The PDK used here is IHP SG13G2 with a modified .lib file: the timing, capacitance and power values were changed, while the .lef, .gds and wire RC files are unchanged. All results below are for the modified .lib, and differ from what the original PDK gives.

**config.mk**
```make
export PLATFORM = ihp-sg13g2
export DESIGN_NAME = rr_reg_write_encoder
export DESIGN_NICKNAME = d
export VERILOG_FILES = /design/src/rtl/rr_reg_write_encoder.sv
export SDC_FILE = /design/constraint.sdc
export NUM_CORES = 1
export LEC_CHECK = 0
export BUFFER_PORTS_ARGS = -buffer_cell sg13g2_buf_2
export CORE_AREA = 20 20 95 98
export DETAILED_ROUTE_END_ITERATION = 6
export DIE_AREA = 0 0 115 118
export HOLD_SLACK_MARGIN = 0.15
export LIB_FILES = /design/modified/sg13g2_stdcell_typ_1p20V_25C.lib
export PLACE_DENSITY_LB_ADDON = 0.1
export SLEW_MARGIN = 30
export SYNTH_ARGS = -nofsm -noshare
export SYNTH_HDL_FRONTEND = slang
export SYNTH_SLANG_ARGS = --single-unit
export TNS_END_PERCENT = 50
```
**constraint.sdc**
```tcl
create_clock -name clk -period 3.4 [get_ports clk]
set_input_delay 0.68 -clock clk [delete_from_list [all_inputs] [get_ports clk]]
set_output_delay 0.68 -clock clk [all_outputs]
set_load 0.01 [all_outputs]
```
**src/rtl/rr_reg_write_encoder.sv**
```systemverilog
`default_nettype none
// ============================================================================
// Module   : rr_reg_write_encoder
// Purpose  : Round-robin 8:3 encoder for register-file write requests. Picks
//            one requester, holds its index/one-hot grant until Ack or until
//            the grant has been held TIMEOUT cycles, then rotates priority.
// Revision : 1.0 - initial release
// ============================================================================
module rr_reg_write_encoder #(
  parameter int TIMEOUT = 15,
  parameter int CW      = 4
) (
  input  logic       clk,
  input  logic       rst,
  input  logic [7:0] Req,
  input  logic       Ack,
  output logic       A0,
  output logic       A1,
  output logic       A2,
  output logic       Enable,
  output logic [7:0] Grant,
  output logic       Timeout
);

  // Last count value before a held grant is aborted.
  localparam logic [CW-1:0] CNT_LAST = CW'(TIMEOUT - 1);

  typedef enum logic [0:0] {
    IDLE  = 1'b0,
    GRANT = 1'b1
  } state_t;

  state_t      state, next_state;
  logic [2:0]  ptr, next_ptr;
  logic [2:0]  idx, next_idx;
  logic [CW-1:0] cnt, next_cnt;
  logic [7:0]  grant_q, next_grant;
  logic        enable_q, next_enable;
  logic        timeout_q, next_timeout;

  logic [2:0]  winner;
  logic [2:0]  cand;
  logic        found;

  // Rotating priority scan starting at ptr; first set request wins.
  always_comb begin
    winner = 3'd0;
    cand   = 3'd0;
    found  = 1'b0;
    for (int i = 0; i < 8; i++) begin
      cand = ptr + 3'(i);
      if (!found && Req[cand]) begin
        winner = cand;
        found  = 1'b1;
      end
    end
  end

  // Next-state and next-output logic; every output is registered below.
  always_comb begin
    next_state   = state;
    next_ptr     = ptr;
    next_idx     = idx;
    next_cnt     = cnt;
    next_grant   = grant_q;
    next_enable  = enable_q;
    next_timeout = 1'b0;
    case (state)
      IDLE: begin
        // Ack in IDLE carries no meaning and is ignored.
        if (found) begin
          next_state          = GRANT;
          next_idx            = winner;
          next_grant          = 8'd0;
          next_grant[winner]  = 1'b1;
          next_enable         = 1'b1;
          next_cnt            = '0;
        end
      end
      GRANT: begin
        // Ack takes precedence over a simultaneous timeout.
        if (Ack || (cnt == CNT_LAST)) begin
          next_state   = IDLE;
          next_ptr     = idx + 3'd1;
          next_idx     = 3'd0;
          next_grant   = 8'd0;
          next_enable  = 1'b0;
          next_timeout = ~Ack;
        end else begin
          next_cnt = cnt + 1'b1;
        end
      end
      default: next_state = IDLE;
    endcase
  end

  // State and output registers with synchronous reset.
  always_ff @(posedge clk) begin
    if (rst) begin
      state     <= IDLE;
      ptr       <= 3'd0;
      idx       <= 3'd0;
      cnt       <= '0;
      grant_q   <= 8'd0;
      enable_q  <= 1'b0;
      timeout_q <= 1'b0;
    end else begin
      state     <= next_state;
      ptr       <= next_ptr;
      idx       <= next_idx;
      cnt       <= next_cnt;
      grant_q   <= next_grant;
      enable_q  <= next_enable;
      timeout_q <= next_timeout;
    end
  end

  assign A0      = idx[0];
  assign A1      = idx[1];
  assign A2      = idx[2];
  assign Enable  = enable_q;
  assign Grant   = grant_q;
  assign Timeout = timeout_q;

endmodule
`default_nettype wire

```
**ihp-sg13g2_excerpts/config.mk**
```make
# Excerpt of ihp-sg13g2/config.mk
# The design's config.mk overrides what is set with ?=.
export DONT_USE_CELLS += \
sg13g2_lgcp_1 \
sg13g2_sighold \
sg13g2_slgcp_1 \
sg13g2_dfrbp_2
export IO_PLACER_V ?= Metal2
export IO_PLACER_H ?= Metal3
export CORE_MARGIN ?= 17.5
export PLACE_DENSITY ?= 0.65
export MIN_ROUTING_LAYER    ?= Metal2
export MAX_ROUTING_LAYER    ?= Metal5
```
**ihp-sg13g2_excerpts/tech.lef**
```lef
# Excerpt of ihp-sg13g2/lef/sg13g2_tech.lef
LAYER Metal1
  TYPE ROUTING ;
  DIRECTION HORIZONTAL ;
  PITCH 0.42 ;
  WIDTH 0.16 ;
END Metal1
LAYER Metal2
  TYPE ROUTING ;
  DIRECTION VERTICAL ;
  PITCH 0.48 ;
  WIDTH 0.20 ;
END Metal2
LAYER Metal3
  TYPE ROUTING ;
  DIRECTION HORIZONTAL ;
  PITCH 0.42 ;
  WIDTH 0.20 ;
END Metal3
LAYER Metal4
  TYPE ROUTING ;
  DIRECTION VERTICAL ;
  PITCH 0.48 ;
  WIDTH 0.20 ;
END Metal4
LAYER Metal5
  TYPE ROUTING ;
  DIRECTION HORIZONTAL ;
  PITCH 0.42 ;
  WIDTH 0.20 ;
END Metal5
# Excerpt of ihp-sg13g2/lef/sg13g2_stdcell.lef
SITE CoreSite
  CLASS CORE ;
  SIZE 0.48 BY 3.78 ;
END CoreSite
```
**ihp-sg13g2_excerpts/setRC.tcl**
```tcl
# Excerpt of ihp-sg13g2/setRC.tcl
# kohm/um and pF/um, for estimates until the routed wires are extracted.
set_layer_rc -layer Metal2 -resistance 2.53519E-03 -capacitance 1.69121E-04
set_layer_rc -layer Metal3 -resistance 1.54329E-03 -capacitance 1.82832E-04
set_layer_rc -layer Metal4 -resistance 6.31424E-04 -capacitance 1.66454E-04
set_layer_rc -layer Metal5 -resistance 6.84051E-04 -capacitance 8.57431E-05
set_wire_rc -signal -resistance 2.07259E-03 -capacitance 1.73072E-04
set_wire_rc -clock -resistance 2.48603E-03 -capacitance 1.44812E-04
```
**ihp-sg13g2_excerpts/modified/cells.lib**
```liberty
/* modified .lib (not the original values) */
/* Excerpt of the modified library that the flow read. Cells: for some kinds of gate, the type with
   the most instances after synthesis of the first run. It also covers part of the worst setup path
   after synthesis of the first run. Delay tables are given for some arcs of that path, cut to the
   rows and columns near its slews and loads. Where several tables fit an arc's edges, the slowest
   sets its delay; tables that set no delay on this path are left out. The other tables are samples,
   cut to their first index points. Other cells, attributes and tables are omitted. */
/* /design/modified/sg13g2_stdcell_typ_1p20V_25C.lib (modified) */
library (sg13g2_stdcell_typ_1p20V_25C) {
  delay_model : table_lookup;
  capacitive_load_unit (1,pf);
  leakage_power_unit : "1pW";
  time_unit : "1ns";
  voltage_unit : "1V";
  input_threshold_pct_fall : 50;
  input_threshold_pct_rise : 50;
  nom_voltage : 1.2;
  output_threshold_pct_fall : 50;
  output_threshold_pct_rise : 50;
  slew_lower_threshold_pct_fall : 20;
  slew_lower_threshold_pct_rise : 20;
  slew_upper_threshold_pct_fall : 80;
  slew_upper_threshold_pct_rise : 80;
  power_lut_template (POWER_7x7ds1) {
    variable_1 : input_transition_time;
    variable_2 : total_output_net_capacitance;
  }
  lu_table_template (TIMING_DELAY_7x7ds1) {
    variable_1 : input_net_transition;
    variable_2 : total_output_net_capacitance;
  }
  power_lut_template (passive_POWER_7x1ds1) {
    variable_1 : input_transition_time;
  }
  cell (sg13g2_a21oi_1) {
    area : 9.072;
    cell_leakage_power : 124.78;
    pin (Y) {
      direction : "output";
      function : "!((A1*A2)+B1)";
    }
    pin (A1) {
      direction : "input";
      capacitance : 0.00310434;
    }
    pin (A2) {
      direction : "input";
      capacitance : 0.00314097;
    }
    pin (B1) {
      direction : "input";
      capacitance : 0.00296464;
    }
  }
  cell (sg13g2_a221oi_1) {
    area : 14.5152;
    pin (Y) {
      direction : "output";
      function : "!((A1*A2)+(B1*B2)+C1)";
      timing () {
        related_pin : "A2";
        timing_sense : negative_unate;
        timing_type : combinational;
        when : "(A1 * B1 * !B2 * !C1)";
        cell_rise (TIMING_DELAY_7x7ds1) {
          index_1 ("0.0186, 0.0966");
          index_2 ("0.001, 0.0234");
          values ( \
            "0.144718, 0.3883", \
            "0.181643, 0.42676" \
          );
        }
      }
    }
    pin (A1) {
      direction : "input";
      capacitance : 0.00305555;
    }
    pin (A2) {
      direction : "input";
      capacitance : 0.00309254;
    }
    pin (B1) {
      direction : "input";
      capacitance : 0.00301227;
    }
    pin (B2) {
      direction : "input";
      capacitance : 0.00311121;
    }
    pin (C1) {
      direction : "input";
      capacitance : 0.00294158;
    }
  }
  cell (sg13g2_and2_1) {
    area : 9.072;
    cell_leakage_power : 166.508;
    pin (X) {
      direction : "output";
      function : "(A*B)";
    }
    pin (A) {
      direction : "input";
      capacitance : 0.00177979;
    }
    pin (B) {
      direction : "input";
      capacitance : 0.00177528;
    }
  }
  cell (sg13g2_and3_1) {
    area : 12.7008;
    pin (X) {
      direction : "output";
      function : "(A*B*C)";
      timing () {
        related_pin : "B";
        timing_sense : positive_unate;
        timing_type : combinational;
        cell_fall (TIMING_DELAY_7x7ds1) {
          index_1 ("0.3294, 0.6408");
          index_2 ("0.001, 0.0234");
          values ( \
            "0.185728, 0.259543", \
            "0.240361, 0.322506" \
          );
        }
      }
    }
    pin (A) {
      direction : "input";
      capacitance : 0.001775;
    }
    pin (B) {
      direction : "input";
      capacitance : 0.00176009;
    }
    pin (C) {
      direction : "input";
      capacitance : 0.00176574;
    }
  }
  cell (sg13g2_buf_1) {
    area : 7.2576;
    cell_leakage_power : 141.206;
    pin (X) {
      direction : "output";
      function : "A";
      timing () {
        related_pin : "A";
        timing_sense : positive_unate;
        timing_type : combinational;
        cell_fall (TIMING_DELAY_7x7ds1) {
          index_1 ("0.0186, 0.0966, 0.174");
          index_2 ("0.001, 0.0234, 0.039");
          values ( \
            "0.0548062, 0.112207, 0.148485", \
            "0.0889006, 0.147821, 0.184168", \
            "0.109638, 0.170003, 0.206463" \
          );
        }
      }
    }
    pin (A) {
      direction : "input";
      capacitance : 0.00205968;
    }
  }
  cell (sg13g2_dfrbpq_1) {
    area : 48.9888;
    cell_leakage_power : 689.197;
    pin (Q) {
      direction : "output";
      function : "IQ";
      timing () {
        related_pin : "CLK";
        timing_sense : non_unate;
        timing_type : rising_edge;
        cell_rise (TIMING_DELAY_7x7ds1) {
          index_1 ("0.0186, 0.0966, 0.174");
          index_2 ("0.001, 0.0234, 0.039");
          values ( \
            "0.190701, 0.270298, 0.323144", \
            "0.236537, 0.316836, 0.369823", \
            "0.267853, 0.348005, 0.400979" \
          );
        }
      }
    }
    pin (CLK) {
      direction : "input";
      capacitance : 0.00243732;
      internal_power () {
        rise_power (passive_POWER_7x1ds1) {
          index_1 ("0.0186, 0.0966, 0.174");
          values ( \
            "0.00905838, 0.00874161, 0.00876326" \
          );
        }
      }
    }
    pin (D) {
      direction : "input";
      capacitance : 0.00124927;
    }
    pin (RESET_B) {
      direction : "input";
      capacitance : 0.00447626;
    }
    ff (IQ,IQN) {
      clear : "RESET_B'";
      clocked_on : "CLK";
      next_state : "D";
    }
  }
  cell (sg13g2_inv_1) {
    area : 5.4432;
    cell_leakage_power : 95.7649;
    pin (Y) {
      direction : "output";
      function : "!(A)";
      timing () {
        related_pin : "A";
        timing_sense : negative_unate;
        timing_type : combinational;
        cell_rise (TIMING_DELAY_7x7ds1) {
          index_1 ("0.0186, 0.0966");
          index_2 ("0.001, 0.0234, 0.039");
          values ( \
            "0.0386616, 0.159606, 0.240898", \
            "0.0748868, 0.239473, 0.324003" \
          );
        }
      }
    }
    pin (A) {
      direction : "input";
      capacitance : 0.00232263;
    }
  }
  cell (sg13g2_mux2_1) {
    area : 18.144;
    cell_leakage_power : 339.948;
    pin (X) {
      direction : "output";
      function : "(!S*A0)+(S*A1)";
      internal_power () {
        related_pin : "S";
        rise_power (POWER_7x7ds1) {
          index_1 ("0.0186, 0.0966, 0.174");
          index_2 ("0.001, 0.0234");
          values ( \
            "0.0138875, 0.0144698", \
            "0.0137477, 0.0143005", \
            "0.0137, 0.0141444" \
          );
        }
      }
    }
    pin (A0) {
      direction : "input";
      capacitance : 0.00216883;
    }
    pin (A1) {
      direction : "input";
      capacitance : 0.00225;
    }
    pin (S) {
      direction : "input";
      capacitance : 0.00393924;
    }
  }
  cell (sg13g2_mux2_2) {
    area : 19.9584;
    pin (X) {
      direction : "output";
      function : "(!S*A0)+(S*A1)";
      timing () {
        related_pin : "A0";
        timing_sense : positive_unate;
        timing_type : combinational;
        cell_fall (TIMING_DELAY_7x7ds1) {
          index_1 ("0.0186, 0.0966, 0.174");
          index_2 ("0.001, 0.0468");
          values ( \
            "0.144333, 0.252909", \
            "0.185229, 0.294087", \
            "0.219224, 0.330676" \
          );
        }
      }
    }
    pin (A0) {
      direction : "input";
      capacitance : 0.00216222;
    }
    pin (A1) {
      direction : "input";
      capacitance : 0.00224271;
    }
    pin (S) {
      direction : "input";
      capacitance : 0.0039329;
    }
  }
  cell (sg13g2_nand2_1) {
    area : 7.2576;
    cell_leakage_power : 112.931;
    pin (Y) {
      direction : "output";
      function : "!(A*B)";
      internal_power () {
        related_pin : "B";
        rise_power (POWER_7x7ds1) {
          index_1 ("0.0186, 0.0966");
          index_2 ("0.001, 0.0234");
          values ( \
            "0.00178388, 0.0019188", \
            "0.00164437, 0.00179431" \
          );
        }
      }
    }
    pin (A) {
      direction : "input";
      capacitance : 0.00288593;
    }
    pin (B) {
      direction : "input";
      capacitance : 0.00297812;
    }
  }
  cell (sg13g2_nand4_1) {
    area : 10.8864;
    pin (Y) {
      direction : "output";
      function : "!(A*B*C*D)";
      timing () {
        related_pin : "C";
        timing_sense : negative_unate;
        timing_type : combinational;
        cell_fall (TIMING_DELAY_7x7ds1) {
          index_1 ("0.0186, 0.0966");
          index_2 ("0.001, 0.0234");
          values ( \
            "0.148877, 0.483374", \
            "0.197099, 0.539752" \
          );
        }
      }
    }
    pin (A) {
      direction : "input";
      capacitance : 0.00287103;
    }
    pin (B) {
      direction : "input";
      capacitance : 0.00301034;
    }
    pin (C) {
      direction : "input";
      capacitance : 0.00302907;
    }
    pin (D) {
      direction : "input";
      capacitance : 0.00299934;
    }
  }
  cell (sg13g2_nor2_1) {
    area : 7.2576;
    cell_leakage_power : 111.117;
    pin (Y) {
      direction : "output";
      function : "!(A+B)";
    }
    pin (A) {
      direction : "input";
      capacitance : 0.00301027;
    }
    pin (B) {
      direction : "input";
      capacitance : 0.00288987;
    }
  }
  cell (sg13g2_nor3_1) {
    area : 9.072;
    pin (Y) {
      direction : "output";
      function : "!(A+B+C)";
      timing () {
        related_pin : "C";
        timing_sense : negative_unate;
        timing_type : combinational;
        cell_fall (TIMING_DELAY_7x7ds1) {
          index_1 ("0.0966, 0.174, 0.3294");
          index_2 ("0.001, 0.0234, 0.039");
          values ( \
            "0.0621247, 0.15647, 0.203937", \
            "0.0783515, 0.201461, 0.257209", \
            "0.0985098, 0.268419, 0.340439" \
          );
        }
      }
    }
    pin (A) {
      direction : "input";
      capacitance : 0.00298087;
    }
    pin (B) {
      direction : "input";
      capacitance : 0.00299204;
    }
    pin (C) {
      direction : "input";
      capacitance : 0.00286977;
    }
  }
  cell (sg13g2_o21ai_1) {
    area : 9.072;
    cell_leakage_power : 121.574;
    pin (Y) {
      direction : "output";
      function : "!((A1+A2)*B1)";
      timing () {
        related_pin : "A1";
        timing_sense : negative_unate;
        timing_type : combinational;
        cell_rise (TIMING_DELAY_7x7ds1) {
          index_1 ("0.0186, 0.0966, 0.174");
          index_2 ("0.001, 0.0234");
          values ( \
            "0.0875624, 0.292951", \
            "0.124906, 0.335402", \
            "0.149188, 0.371732" \
          );
        }
      }
    }
    pin (A1) {
      direction : "input";
      capacitance : 0.0028321;
    }
    pin (A2) {
      direction : "input";
      capacitance : 0.0028061;
    }
    pin (B1) {
      direction : "input";
      capacitance : 0.00269609;
    }
  }
  cell (sg13g2_or4_1) {
    area : 14.5152;
    cell_leakage_power : 136.52;
    pin (X) {
      direction : "output";
      function : "(A+B+C+D)";
      timing () {
        related_pin : "A";
        timing_sense : positive_unate;
        timing_type : combinational;
        cell_rise (TIMING_DELAY_7x7ds1) {
          index_1 ("0.0186, 0.0966");
          index_2 ("0.001, 0.0234");
          values ( \
            "0.0911925, 0.185208", \
            "0.149351, 0.243159" \
          );
        }
      }
    }
    pin (A) {
      direction : "input";
      capacitance : 0.00222555;
    }
    pin (B) {
      direction : "input";
      capacitance : 0.00214755;
    }
    pin (C) {
      direction : "input";
      capacitance : 0.00211938;
    }
    pin (D) {
      direction : "input";
      capacitance : 0.00204877;
    }
  }
  cell (sg13g2_tiehi) {
    area : 7.2576;
    cell_leakage_power : 54.0015;
    pin (L_HI) {
      direction : "output";
      function : "1";
    }
  }
  cell (sg13g2_xnor2_1) {
    area : 14.5152;
    cell_leakage_power : 163.604;
    pin (Y) {
      direction : "output";
      function : "!(A^B)";
    }
    pin (A) {
      direction : "input";
      capacitance : 0.00494718;
    }
    pin (B) {
      direction : "input";
      capacitance : 0.00447771;
    }
  }
  cell (sg13g2_xor2_1) {
    area : 14.5152;
    pin (X) {
      direction : "output";
      function : "(A^B)";
      timing () {
        related_pin : "B";
        timing_sense : positive_unate;
        timing_type : combinational;
        when : "!A";
        cell_rise (TIMING_DELAY_7x7ds1) {
          index_1 ("0.0186, 0.0966");
          index_2 ("0.001, 0.0234, 0.039");
          values ( \
            "0.142232, 0.386359, 0.555212", \
            "0.201734, 0.449988, 0.620272" \
          );
        }
      }
    }
    pin (A) {
      direction : "input";
      capacitance : 0.00505584;
    }
    pin (B) {
      direction : "input";
      capacitance : 0.00451934;
    }
  }
}
```
The following results are with the modified .lib, not the original.
Word-level counts from Yosys, hierarchy flattened
Cells that the tools add are included.
Storage, ports and cells
  register bits after elaboration: 21
  bits of input ports: 11
Cells by class
  magnitude comparators: 10
  equal/unequal tests: 4
  reductions and logical operators: 20
  add/subtract/negate cells: 9
  bitwise gates (word level): 3
  mux-type cells: 49
Operator list (count)
  $lt A3 B4 Y1 const B: 9
  $mux W3: 10
  $bmux W1 S3: 8
  $mux W1: 21
  $mux W8: 2
  $pmux W8 S2: 1
  $add A3 B3 Y3 const B: 4
  $logic_and A1 B1 Y1: 8
  $mux W4: 2
  $pmux W4 S2: 1
  $logic_not A1 Y1: 7
  $add A3 B1 Y3 const B: 2
  $add A3 B2 Y3 const B: 2
  $pmux W3 S2: 1
  $reduce_and A2 Y1: 3
  $add A4 B1 Y4 const B: 1
  $eq A4 B4 Y1 const B: 1
  $ne A2 B2 Y1 const B: 2
  $pmux W1 S2: 2
  $demux W1 S3: 1
  $ge A3 B1 Y1 const B: 1
  $not A1 Y1: 3
  $reduce_or A3 Y1: 1
  $ne A2 B1 Y1 const B: 1
  $logic_or A1 B1 Y1: 1

Longest topological paths before layout
Gate-level depths: netlist of the first run.
  word-level depth: 30
  gate-level depth with buffers: 12
  gate-level depth less buffers: 9

Worst setup path before layout of the first run
Ideal clock, no wire load.
  kind: input to register
  from: in Req[4]
  to: reg cnt[3]
  path slack: 0.724 ns
  buffers on the path: 1
  required time: 3.237 ns
  data arrival time: 2.513 ns
  stages on the path: 10
  setup time: 0.163 ns
  cells stage by stage: mux2_1 -> mux2_2 -> a221oi_1 -> and3_1 -> nand4_1 -> and3_1 -> buf_1 -> nand3_1 -> xor2_1 -> nor3_1
Between the ends
  cells in the longest elaborated chain, start to end: 26
  elaborated cells between the ends (all ways): 40
  classes of those cells: 1 x eq/ne; 24 x mux; 15 x reduce/logical
Ends and longest elaborated chain
  start, declared: RTL line 15  | input logic [7:0] Req,
  $bmux W1 S3: RTL line 52  | if (!found && Req[cand]) begin
  $mux W1 (implied by the code): RTL line 52
  $mux W1: RTL line 52
  $logic_not A1 Y1: RTL line 52
  $logic_and A1 B1 Y1: RTL line 52
  $mux W1: RTL line 52
  $logic_not A1 Y1: RTL line 52
  $logic_and A1 B1 Y1: RTL line 52
  (+10 left out)
  $logic_not A1 Y1: RTL line 52
  $logic_and A1 B1 Y1: RTL line 52
  $mux W1: RTL line 52
  $logic_not A1 Y1: RTL line 52
  $logic_and A1 B1 Y1: RTL line 52
  $mux W1 *: RTL line 52
  $ne A2 B2 Y1 (no source line) *
  $reduce_and A2 Y1 (no source line) *
  end signal, assigned: RTL line 111  | cnt <= next_cnt;
  end, declared: RTL line 36  | logic [CW-1:0] cnt, next_cnt;
Mark *: on every way between the ends. The rest lies on a longest branch, timed or not. The select of a mux whose other input is x is not followed.
A chain may end at the register's enable or synchronous reset.

Final worst setup path of the first run
  from: reg ptr[1]
  to: reg grant_q[7], in the netlist Grant[7]
Between the ends
  cells in the longest elaborated chain, start to end: 30
  elaborated cells between the ends (all ways): 62
  classes of those cells: 7 x add/sub; 2 x order compare; 1 x eq/ne; 36 x mux; 16 x reduce/logical
Ends and longest elaborated chain
  start, declared: RTL line 34  | logic [2:0] ptr, next_ptr;
  start signal, assigned: RTL line 109  | ptr <= next_ptr;
  parallel branches: the longest is 30 deep, another holds $add A3 B1 Y3
  end signal, assigned: RTL line 112  | grant_q <= next_grant;
  end, declared: RTL line 37  | logic [7:0] grant_q, next_grant;
Parallel ways; which one is timed is not known. The select of a mux whose other input is x is not followed.

Cells and area after synthesis of the first run, for the excerpt's cell types
Cells by type
  nand2_1: count 31, area 225.0 um2
  dfrbpq_1: count 21, area 1028.8 um2
  nor2_1: count 18, area 130.6 um2
  a21oi_1: count 17, area 154.2 um2
  o21ai_1: count 13, area 117.9 um2
  mux2_1: count 12, area 217.7 um2
  nand4_1: count 9, area 98.0 um2
  nor3_1: count 9, area 81.6 um2
  inv_1: count 9, area 49.0 um2
  and2_1: count 8, area 72.6 um2
  xnor2_1: count 4, area 58.1 um2
  buf_1: count 4, area 29.0 um2
  a221oi_1: count 3, area 43.5 um2
  xor2_1: count 3, area 43.5 um2
  and3_1: count 3, area 38.1 um2
  mux2_2: count 1, area 20.0 um2
  or4_1: count 1, area 14.5 um2
  tiehi: count 1, area 7.3 um2
  types not in the excerpt (18): count 57, area 729.0 um2
  total: count 224, area 3158.5 um2

Slew, load and delay along the worst setup path after synthesis of the first run
Ideal clock, no wire load.
Start of the path
  kind: input to register
  arrival at the input port: 0.6800 ns
Arcs
  mux2_1: arc A0->X, edges fall->fall, slew at the input 0.0000 ns, output load 0.0052 pF, cell delay 0.1275 ns
  mux2_2: arc A0->X, edges fall->fall, slew at the input 0.0505 ns, output load 0.0135 pF, cell delay 0.1908 ns
  a221oi_1: arc A2->Y, edges fall->rise, slew at the input 0.0647 ns, output load 0.0034 pF, cell delay 0.1930 ns
  and3_1: arc A->X, edges rise->rise, slew at the input 0.1417 ns, output load 0.0095 pF, cell delay 0.1890 ns
  nand4_1: arc C->Y, edges rise->fall, slew at the input 0.0681 ns, output load 0.0186 pF, cell delay 0.4461 ns
  and3_1: arc B->X, edges fall->fall, slew at the input 0.4468 ns, output load 0.0020 pF, cell delay 0.2099 ns
  buf_1: arc A->X, edges fall->fall, slew at the input 0.0376 ns, output load 0.0130 pF, cell delay 0.0941 ns
  nand3_1: arc C->Y, edges fall->rise, slew at the input 0.0518 ns, output load 0.0046 pF, cell delay 0.1044 ns
  xor2_1: arc B->X, edges rise->rise, slew at the input 0.0839 ns, output load 0.0030 pF, cell delay 0.2136 ns
  nor3_1: arc C->Y, edges rise->fall, slew at the input 0.1050 ns, output load 0.0013 pF, cell delay 0.0650 ns
End of the path
  data arrival time: 2.5133 ns
  required time: 3.2374 ns
  path slack: 0.7241 ns

The following results are with the modified .lib, not the original.
==> implementation parameters, run 1 <==
Parameter                              Value

Die
  Floorplan die width    115 um
  Well tap count    0
  Total die area    13,600 um^2
  Height of the die    118 um
  Placeable Area    5340 um^2
  I/O pin cnt    24
  Total number of placement rows    19
  Effective utilization at floorplan    59.1%

CTS
  Clk buf depth    2
  Number of setup buffers added after CTS    0
  Post-CTS Hold Buffers    0
  TritonCTS clock tree    done
  Root buffer selected by CTS    buf_4
  Number of resized instances in the post-cts repair step    0
  H-tree level count    2
  Number of CTS-inserted buffers    5
  Sinks on Clock Net    21
  Clock insertion delay at the later pin of the skew report    190 ps
  Clock input transition at the sequential cells of the worst setup and hold paths    40 ps

Setup path
  Critical setup path kind    reg2reg
  Worst Setup Start Kind    register
  Worst Path Arrival    2950 ps
  Worst reg-to-reg path cell count    10
  Kind of end point of the critical path    register
  Required time of the critical path    3410 ps
  Maximum fanout count along the critical path    8

Final layout
  Number of fillers in the final layout    287
  Final #Nets    294
  Sequential standard cell area    1030 um^2
  Diodes inserted    0
  Combined area of the multi-input logic cells    1940 um^2
  Area overhead of the layout relative to synthesis    14.6%
  Proportion of layout cells with a drive suffix above 1    13.0%

Detailed routing
  Number of DRC violations after detailed-routing iteration 0    114
  DRC viols    0
  Number of detailed-routing iterations run before antenna repair    4
  Residual antenna-violating net count after detailed routing    0
  Total wirelength of the detailed-routed design    5.89 mm
  Per-cell routed wire length    20.7 um
  Per-cell via count in the routed design    5.98
  Vias after detailed routing    1,698

Synth
  Library cells used by synthesis    36
  Fraction of the yosys area taken by sequential cells    32.6%
  YS warnings    1
  Area share of the largest cell type after synthesis    32.6%
  Commonest cells post-synth    31 x nand2_1, 21 x dfrbpq_1, 18 x nor2_1
  Synth area leader    dfrbpq_1
  Count of state elements after synthesis    21
  Most frequently used cell type in the post-synthesis netlist    nand2_1
  Most used flip-flop cell after synthesis    dfrbpq_1
  Synthesized instance count    224
  Syn_area_per_cell    14.1 um^2
  Mapped cell area    3160 um^2
  Ranking of synthesized cells by area    dfrbpq_1 33%, nand2_1 7.1%, mux2_1 6.9%, a21oi_1 4.9%, nor2_1 4.1%

GRT
  Vias in the first global route    1,739
  All-layer global routing usage    6.30%
  Antenna violations before repair    0
  Total grt overflow    0
  Pin count of the biggest net entering global routing    9
  First-pass GRT wire length    9.89 mm

Place
  Count of input and output buffers    23
  Half-perimeter wire length of the detailed placement result    4.85 mm
  Pre-CTS setup slack    369 ps
  Gpl congestion    0.493

Timing
  Worst-case clock skew    3.34 ps
  FMAX    340 MHz
  Tcrit/Tclk final    86.4%
  Setup violation total in the final timing report    0
  Max-fanout violation count    0
  Hold Fails Final Rpt    0
  Slew Viols, Final    0
  Post-layout min period    2940 ps
  Worst slew margin relative to its limit    82.7%
  Slack of the critical path    462 ps
  Actual transition at the worst max-transition pin    433 ps
  RSZ-0062 raised after global routing    false
  Sum Neg Setup Slack    0 ps

Power
  Power Dens Cells    157 nW/um^2
  Peak supply drop    0.00256 V
  Reported leakage power    0.129 uW

Outcome
  Result of the run    completed

Hold path
  Class of the tightest hold or removal check    reg2reg
  Hold path cells    2

Run
  Number of max-cap violations    0
per-stage QoR:
stage / instances / hold slack (ps) / util [%] / total power, uW / area [um^2]
finish: 284 / 383 / 67.8 / 567 / 3620
global route: 284 / 411 / 67.8 / 595 / 3620
CTS: 284 / 391 / 67.8 / 569 / 3620
detailed placement: 276 / 376 / 65.9 / 431 / 3520
global placement: 276 / 374 / 65.9 / 431 / 3520
floorplan: 244 / 394 / - / 396 / 3300
path summary, 6_finish.rpt:
| kind | end | slack [ps] | startpoint |
|---|---|---|---|
| hold reg to reg | Grant[0]$_SDFFE_PP0P_ | 380 | Grant[0]$_SDFFE_PP0P_ |
| setup reg to reg | Grant[7]$_SDFFE_PP0P_ | 460 | ptr[1]$_SDFFE_PP0P_ |
| setup / recovery | Grant[7]$_SDFFE_PP0P_ | 460 | ptr[1]$_SDFFE_PP0P_ |
| hold / removal | Grant[0]$_SDFFE_PP0P_ | 380 | Grant[0]$_SDFFE_PP0P_ |
worst max-delay path: stages (launching register included):
cell,delay (ps)
dfrbpq_1,290
buf_1,210
nor2_2,120
xnor2_1,370
a221oi_1,320
and4_1,250
a22oi_1,160
nand4_1,170
nand4_1,300
nand2b_2,380
o21ai_1,190
layout make-up:
type / instances / share of cell area (%)
Inverter: 10 / 1.55
Clock buffer: 8 / 2.76
Multi-Input combinational cell: 182 / 53.5
Timing Repair Buffer: 42 / 9.57
Tie cell: 21 / 4.21
Sequential cell: 21 / 28.4
where the power goes:
group	switching, uW	internal [uW]
clock network	48.5	88.4
logic	70.3	67.1
registers	5.58	287
total	124	442
layout by cell type (no fill, tap or decap), types with 8 or more instances in the layout:
| master | netlist | routed |
|---|---|---|
| o21ai_1 | 13 | 13 |
| a22oi_1 | 10 | 10 |
| buf_1 | 4 | 19 |
| nor2_1 | 18 | 18 |
| dfrbpq_1 | 21 | 21 |
| tiehi | 1 | 21 |
| a21oi_1 | 17 | 17 |
| nand4_1 | 9 | 9 |
| and2_1 | 8 | 8 |
| nor2b_1 | 9 | 9 |
| nand2b_1 | 9 | 9 |
| nor3_1 | 9 | 9 |
| nand2_1 | 31 | 31 |
| inv_1 | 9 | 9 |
| buf_2 | 1 | 26 |
| mux2_1 | 12 | 12 |
state kept, by name (all words and copies together) (netlist names):
signal   cells
Enable       1
ptr          3
idx          3
Timeout      1
cnt          4
state        1
Grant        8
per-layer routing:
| layer | up-vias | routed length, um | global-route usage, % |
|---|---|---|---|
| Metal1 | 916 | - | - |
| Metal2 | 739 | 3000 | 15.0 |
| Metal3 | 41 | 2680 | 10.5 |
| Metal4 | 2 | 186 | 0.0689 |
| Metal5 | - | 18 | 0 |
logic make-up (layout without fill, tap and decap cells):
logic type / count (synthesis) / in the layout / share of synthesized area, %
xor+xnor: 7 / 7 / 3.22
simple gates: 113 / 113 / 32.3
other cells: 1 / 21 / 0.230
buf+inv: 20 / 60 / 5.86
flops: 21 / 21 / 32.6
mux: 16 / 16 / 11.1
compound gates: 46 / 46 / 14.7
No activity file was read; power rests on OpenSTA's default activity.
==> run 2, diff against run 1 <==
--- a/config.mk
+++ b/config.mk
@@ -6,9 +6,10 @@
 export NUM_CORES = 1
 export LEC_CHECK = 0
 export BUFFER_PORTS_ARGS = -buffer_cell sg13g2_buf_2
-export CORE_AREA = 20 20 95 98
+export CORE_AREA = 20 20 94 97
+export CTS_BUF_LIST = sg13g2_buf_8
 export DETAILED_ROUTE_END_ITERATION = 6
-export DIE_AREA = 0 0 115 118
+export DIE_AREA = 0 0 114 117
 export HOLD_SLACK_MARGIN = 0.15
 export LIB_FILES = /design/modified/sg13g2_stdcell_typ_1p20V_25C.lib
 export PLACE_DENSITY_LB_ADDON = 0.1
The following results are with the modified .lib, not the original.
==> run 2 against run 1 <==
Compared with the run above:
- global-route usage is 0.18 points higher
- die area fell by 1.7%
- sequential share of layout area down 0.099 points
- design area up 0.35%
- core utilization up 1.1 points
- clock skew fell by 2.4 ps
- worst setup slack got worse by 100 ps
- critical path depth grew 1
- critical path type unchanged
- critical endpoint unchanged
- largest power group unchanged
==> implementation parameters, run 2 (synthesis gave the netlist of run 1 again) <==
Parameter                              Value

Final layout
  Area overhead of the layout relative to synthesis    15.0%
  Commonest cells after routing, fill and taps aside    31 x nand2_1, 23 x buf_2, 21 x dfrbpq_1, 21 x tiehi, 18 x nor2_1
  Final std cells w/o fill    281
  Final #Nets    291
  Most common library cell in the layout ignoring fill and taps    nand2_1
  Diodes inserted    0
  Number of fillers in the final layout    280
  Proportion of layout cells with a drive suffix above 1    12.1%
  Share of the core filled with cells    68.9%
  Max reg flops    8

Detailed routing
  Top routing layer used    Metal5
  Residual antenna-violating net count after detailed routing    0
  Per-cell routed wire length    21.2 um
  DRC viols    0
  Length of routed wiring on Metal2    3.08 mm
  Total wirelength of the detailed-routed design    5.95 mm
  Length of routed Metal3 wiring    2.77 mm
  Number of detailed-routing iterations run before antenna repair    4
  DR WL Metal4    86 um
  Number of DRC violations after detailed-routing iteration 0    168
  Per-cell via count in the routed design    5.90
  Vias after detailed routing    1,659

CTS
  Clock input transition at the sequential cells of the worst setup and hold paths    30 ps
  TritonCTS clock tree    done
  Root buffer selected by CTS    buf_8
  Post-CTS Hold Buffers    0
  Number of setup buffers added after CTS    0
  Number of resized instances in the post-cts repair step    0
  Sinks on Clock Net    21
  Clk buf depth    2
  Number of CTS-inserted buffers    5
  Clock insertion delay at the later pin of the skew report    140 ps
  H-tree level count    2

Die
  I/O pin cnt    24
  Total number of placement rows    19
  Well tap count    0
  Height of the die    117 um
  Effective utilization at floorplan    59.9%
  Placeable Area    5270 um^2
  Floorplan die width    114 um
  Total die area    13,300 um^2

GRT
  Total grt overflow    0
  Antenna violations before repair    0
  First-pass GRT wire length    9.91 mm
  All-layer global routing usage    6.48%
  Pin count of the biggest net entering global routing    9
  Vias in the first global route    1,717

Timing
  Worst slew margin relative to its limit    80.3%
  Setup violation total in the final timing report    0
  FMAX    329 MHz
  Slew Viols, Final    0
  Post-layout min period    3040 ps
  Minimum hold slack    381 ps
  Sum Neg Setup Slack    0 ps
  Max-fanout violation count    0
  RSZ-0062 raised after global routing    false
  Hold Fails Final Rpt    0
  Tcrit/Tclk final    89.4%
  Worst-case clock skew    0.905 ps
  Actual transition at the worst max-transition pin    493 ps

Outcome
  Result of the run    completed

Setup path
  Worst path bufs/invs    3
  Cells along the critical path    buf_1 > buf_1 > mux2_1 > mux4_1 > inv_1 > and4_1 > a22oi_1 > nand4_1 > nand4_1 > nand2b_2 > o21ai_1
  Critical path's slowest cell    nand2b_2
  Kind of end point of the critical path    register
  Critical R2R Launch    ptr[1]$_SDFFE_PP0P_
  Category of cells accounting for the largest share of critical-path delay    simple AND/OR/NAND/NOR gates
  Required time of the critical path    3370 ps
  Capturing instance or port of the critical path    Grant[7]$_SDFFE_PP0P_
  Worst setup path start    ptr[1]$_SDFFE_PP0P_
  CP peak stage delay    410 ps
  Worst Path Arrival    3000 ps
  Worst Setup Start Kind    register
  Worst reg-to-reg path cell count    11
  Flop-to-flop setup slack    360 ps
  Worst reg2reg path endpoint    Grant[7]$_SDFFE_PP0P_
  Maximum fanout count along the critical path    7
  Critical setup path kind    reg2reg
  Critical path depth in cells    11

Power
  Cell-internal power    492 uW
  Switching Fraction    21.4%
  Part of the power in the clock network    31.3%
  Sequential group share of total power    46.9%
  Power spent charging and discharging nets    134 uW
  Power Dens Cells    172 nW/um^2
  Reported leakage power    0.123 uW
  Peak supply drop    0.00285 V
  Post-route total power    626 uW
  Combinational share of power    21.8%

Place
  Count of input and output buffers    23
  Total placed cells including tap cells    273
  Half-perimeter wire length of the detailed placement result    4.85 mm
  Gpl congestion    0.514

Hold path
  Class of the tightest hold or removal check    reg2reg

Run
  Number of max-cap violations    0
-- run 2: tightest hold or removal path: cells and delay by family (launching register included) --
| family | cells | cell delay, ps |
|---|---|---|
| simple gates | 1 | 70 |
| flops | 1 | 210 |
| compound gates | 1 | 60 |
-- run 2: how the worst min path moves through the flow --
stage,from,end,cells after the start
after global routing,Grant[3]$_SDFFE_PP0P_,Grant[3]$_SDFFE_PP0P_,2
after detailed placement,Grant[4]$_SDFFE_PP0P_,Grant[4]$_SDFFE_PP0P_,2
after global placement,Grant[2]$_SDFFE_PP0P_,Grant[2]$_SDFFE_PP0P_,2
final,Grant[3]$_SDFFE_PP0P_,Grant[3]$_SDFFE_PP0P_,2
after CTS,Grant[3]$_SDFFE_PP0P_,Grant[3]$_SDFFE_PP0P_,2
after floorplan,Enable$_SDFFE_PP0P_,Enable$_SDFFE_PP0P_,2
-- run 2: cell type report --
cell class	instances	area [um^2]	share of cell area (%)
Tie cell	21	152	4.19
Sequential cell	21	1030	28.3
Clock buffer	5	118	3.25
Timing Repair Buffer	39	325	8.94
Clock inverter	3	16.3	0.449
Multi-Input combinational cell	182	1940	53.3
Inverter	10	56.2	1.55
-- run 2: layer usage --
metal | vias to the layer above | global-route usage (%)
Metal1 | 904 | -
Metal2 | 726 | 15.2
Metal3 | 27 | 11.0
Metal4 | 2 | 0
Metal5 | - | 0
-- run 2: metrics by stage --
step           worst slack (ps)  instance area, um^2
2_1_floorplan               724                 3300
3_3_place_gp                362                 3500
3_5_place_dp                326                 3500
4_1_cts                     415                 3630
5_1_grt                    98.4                 3630
6_report                    361                 3630
-- run 2: power by group through the flow --
stage / Combinational [uW] / Clock, uW / Sequential (uW)
2_1_floorplan: 99.5 / 0 / 297
3_3_place_gp: 134 / 0 / 296
3_5_place_dp: 134 / 0 / 296
4_1_cts: 135 / 200 / 294
5_1_grt: 150 / 211 / 295
6_report: 137 / 196 / 294
==> run 3, diff against run 2 <==
--- a/config.mk
+++ b/config.mk
@@ -6,13 +6,13 @@
 export NUM_CORES = 1
 export LEC_CHECK = 0
 export BUFFER_PORTS_ARGS = -buffer_cell sg13g2_buf_2
-export CORE_AREA = 20 20 94 97
+export CORE_AREA = 20 20 97 100
 export CTS_BUF_LIST = sg13g2_buf_8
 export DETAILED_ROUTE_END_ITERATION = 6
-export DIE_AREA = 0 0 114 117
+export DIE_AREA = 0 0 117 120
 export HOLD_SLACK_MARGIN = 0.15
 export LIB_FILES = /design/modified/sg13g2_stdcell_typ_1p20V_25C.lib
-export PLACE_DENSITY_LB_ADDON = 0.1
+export PLACE_DENSITY = 0.86
 export SLEW_MARGIN = 30
 export SYNTH_ARGS = -nofsm -noshare
 export SYNTH_HDL_FRONTEND = slang
==> constraint.sdc (replaced) <==
create_clock -name clk -period 2.6 [get_ports clk]
set_input_delay 0 -clock clk [delete_from_list [all_inputs] [get_ports clk]]
set_output_delay 0 -clock clk [all_outputs]
set_load 0.01 [all_outputs]
The following results are with the modified .lib, not the original.
==> run 3 against run 2 <==
Compared with the run above:
- maximum frequency up 8.5%
- core utilization up 1.4 points
- the flow now finishes with violations (negative setup slack)
- critical endpoint is now Grant[4]$_SDFFE_PP0P_
- largest cell class unchanged
- worst hold slack worse by 180 ps
- count of clock-buffer cells in the layout unchanged
- flip-flop and latch count unchanged
- die area up 5.3%
- sequential power up 31%
- non-clock buffer count up 39
- global-route usage up 0.50 points
==> implementation parameters, run 3 (synthesis gave the netlist of run 1 again) <==
Parameter                              Value

GRT
  Total grt overflow    0
  Vias in the first global route    1,901
  Pin count of the biggest net entering global routing    9
  First-pass GRT wire length    11.2 mm
  All-layer global routing usage    6.97%
  Antenna violations before repair    0

Setup path
  Category of cells accounting for the largest share of critical-path delay    simple AND/OR/NAND/NOR gates
  Most prevalent standard cell on the critical path    nand2_1
  Critical path's slowest cell    nand2_1
  CP peak stage delay    340 ps
  Required time of the critical path    2560 ps
  Worst Setup Start Kind    register
  Maximum fanout count along the critical path    8
  Worst path bufs/invs    4
  Critical setup path kind    reg2reg
  Kind of end point of the critical path    register
  Worst Path Arrival    2760 ps
  Cells along the critical path    buf_8 > buf_2 > nand2_1 > and4_1 > nor4_2 > buf_2 > nor3_1 > a22oi_1 > buf_1 > nand4_1 > nand2_1 > nand2_1 > o21ai_1

Die
  Total number of placement rows    20
  Floorplan die width    117 um
  Well tap count    0
  Effective utilization at floorplan    54.4%
  Total die area    14,000 um^2
  Placeable Area    5810 um^2
  I/O pin cnt    24
  Height of the die    120 um

Outcome
  Result of the run    finished with violations
  Failing checks    negative setup slack

Final layout
  Final #Nets    330
  Diodes inserted    0
  Area overhead of the layout relative to synthesis    29.2%
  Number of fillers in the final layout    259
  Max reg flops    8
  Most common library cell in the layout ignoring fill and taps    buf_1
  Commonest cells after routing, fill and taps aside    39 x buf_1, 32 x buf_2, 29 x nand2_1
  Proportion of layout cells with a drive suffix above 1    20.0%

Place
  Gpl congestion    0.504
  Pre-CTS setup slack    -260 ps
  Half-perimeter wire length of the detailed placement result    5.28 mm
  Count of input and output buffers    23

CTS
  Clock insertion delay at the later pin of the skew report    140 ps
  TritonCTS clock tree    done
  Clock input transition at the sequential cells of the worst setup and hold paths    30 ps
  Sinks on Clock Net    21
  Number of CTS-inserted buffers    5
  Clk buf depth    2
  Root buffer selected by CTS    buf_8
  H-tree level count    2

Timing
  Actual transition at the worst max-transition pin    311 ps
  Max-fanout violation count    0
  Slew Viols, Final    0
  Sum Neg Setup Slack    -1420 ps
  Worst slew margin relative to its limit    87.6%
  Worst-case clock skew    1.72 ps
  Tcrit/Tclk final    108%
  Hold Fails Final Rpt    0
  Setup violation total in the final timing report    10
  FMAX    357 MHz
  Post-layout min period    2800 ps
  RSZ-0062 raised after global routing    true
  Slack of the critical path    -200 ps

Detailed routing
  Per-cell via count in the routed design    6.54
  Number of DRC violations after detailed-routing iteration 0    148
  DRC viols    0
  Vias after detailed routing    2,092
  Total wirelength of the detailed-routed design    7.93 mm
  Residual antenna-violating net count after detailed routing    0
  Per-cell routed wire length    24.8 um
  Number of detailed-routing iterations run before antenna repair    4

Hold path
  Class of the tightest hold or removal check    in2reg

Power
  Power Dens Cells    217 nW/um^2
  Reported leakage power    0.147 uW
  Peak supply drop    0.00270 V
  Post-route total power    884 uW

Run
  Number of max-cap violations    0
## run 3: cell types whose count changed in the layout (fill, tap and decap cells not counted), sizes merged
cell and change:
buf +38, dlygate4sd3 +1
## run 3: final timing paths
check,slack [ps],start,end,cells past startpoint
worst max-delay path,-200,ptr[0]$_SDFFE_PP0P_,Grant[4]$_SDFFE_PP0P_,13
worst min-delay path,200,rst,idx[0]$_SDFFE_PP0P_,3
worst max register to register,-200,ptr[0]$_SDFFE_PP0P_,Grant[4]$_SDFFE_PP0P_,13
worst min register to register,390,Grant[2]$_SDFFE_PP0P_,Grant[2]$_SDFFE_PP0P_,2
## run 3: final cells by class
class / instances / area, um^2 / share of cell area, %
Timing Repair Buffer: 78 / 713 / 17.5
Clock inverter: 3 / 16.3 / 0.400
Clock buffer: 5 / 118 / 2.89
Sequential cell: 21 / 1030 / 25.3
Multi-Input combinational cell: 182 / 1990 / 48.8
Inverter: 10 / 58.1 / 1.42
Tie cell: 21 / 152 / 3.73
## run 3: routing by layer
metal | routed length [um] | global-route usage [%] | part of all wire, % | vias up
Metal4 | 1080 | 1.53 | 14 | 2
Metal1 | - | - | - | 987
Metal5 | 1 | 0 | 0.013 | -
Metal3 | 2950 | 9.13 | 37 | 179
Metal2 | 3900 | 18.9 | 49 | 924
## run 3: tightest hold or removal path, delay by kind of cell
family / cells / cell delay [ps]
buffers and inverters: 2 / 220
and+or+nand+nor: 1 / 80
## run 3: power breakdown
| group | switching (uW) | total, uW | internal [uW] |
|---|---|---|---|
| combinational | 118 | 241 | 124 |
| clock | 76.4 | 257 | 181 |
| sequential | 8.79 | 386 | 377 |
## run 3: stage by stage
stage	instance area, um^2	utilization (%)	instances	hold slack (ps)
6_report	4080	70.3	320	204
5_1_grt	4080	70.3	320	225
4_1_cts	3960	68.1	310	192
3_5_place_dp	3610	62.1	286	158
3_3_place_gp	3610	62.1	286	160
2_1_floorplan	3300	-	244	73.8
## run 3: repair_timing
action	CTS	global route
setup endpoints to repair	10	12
setup buffers	15	10
resized for setup	16	14
gates cloned	0	0
pin swaps	17	19
endpoints found under the hold margin	1	0
hold buffers	1	0
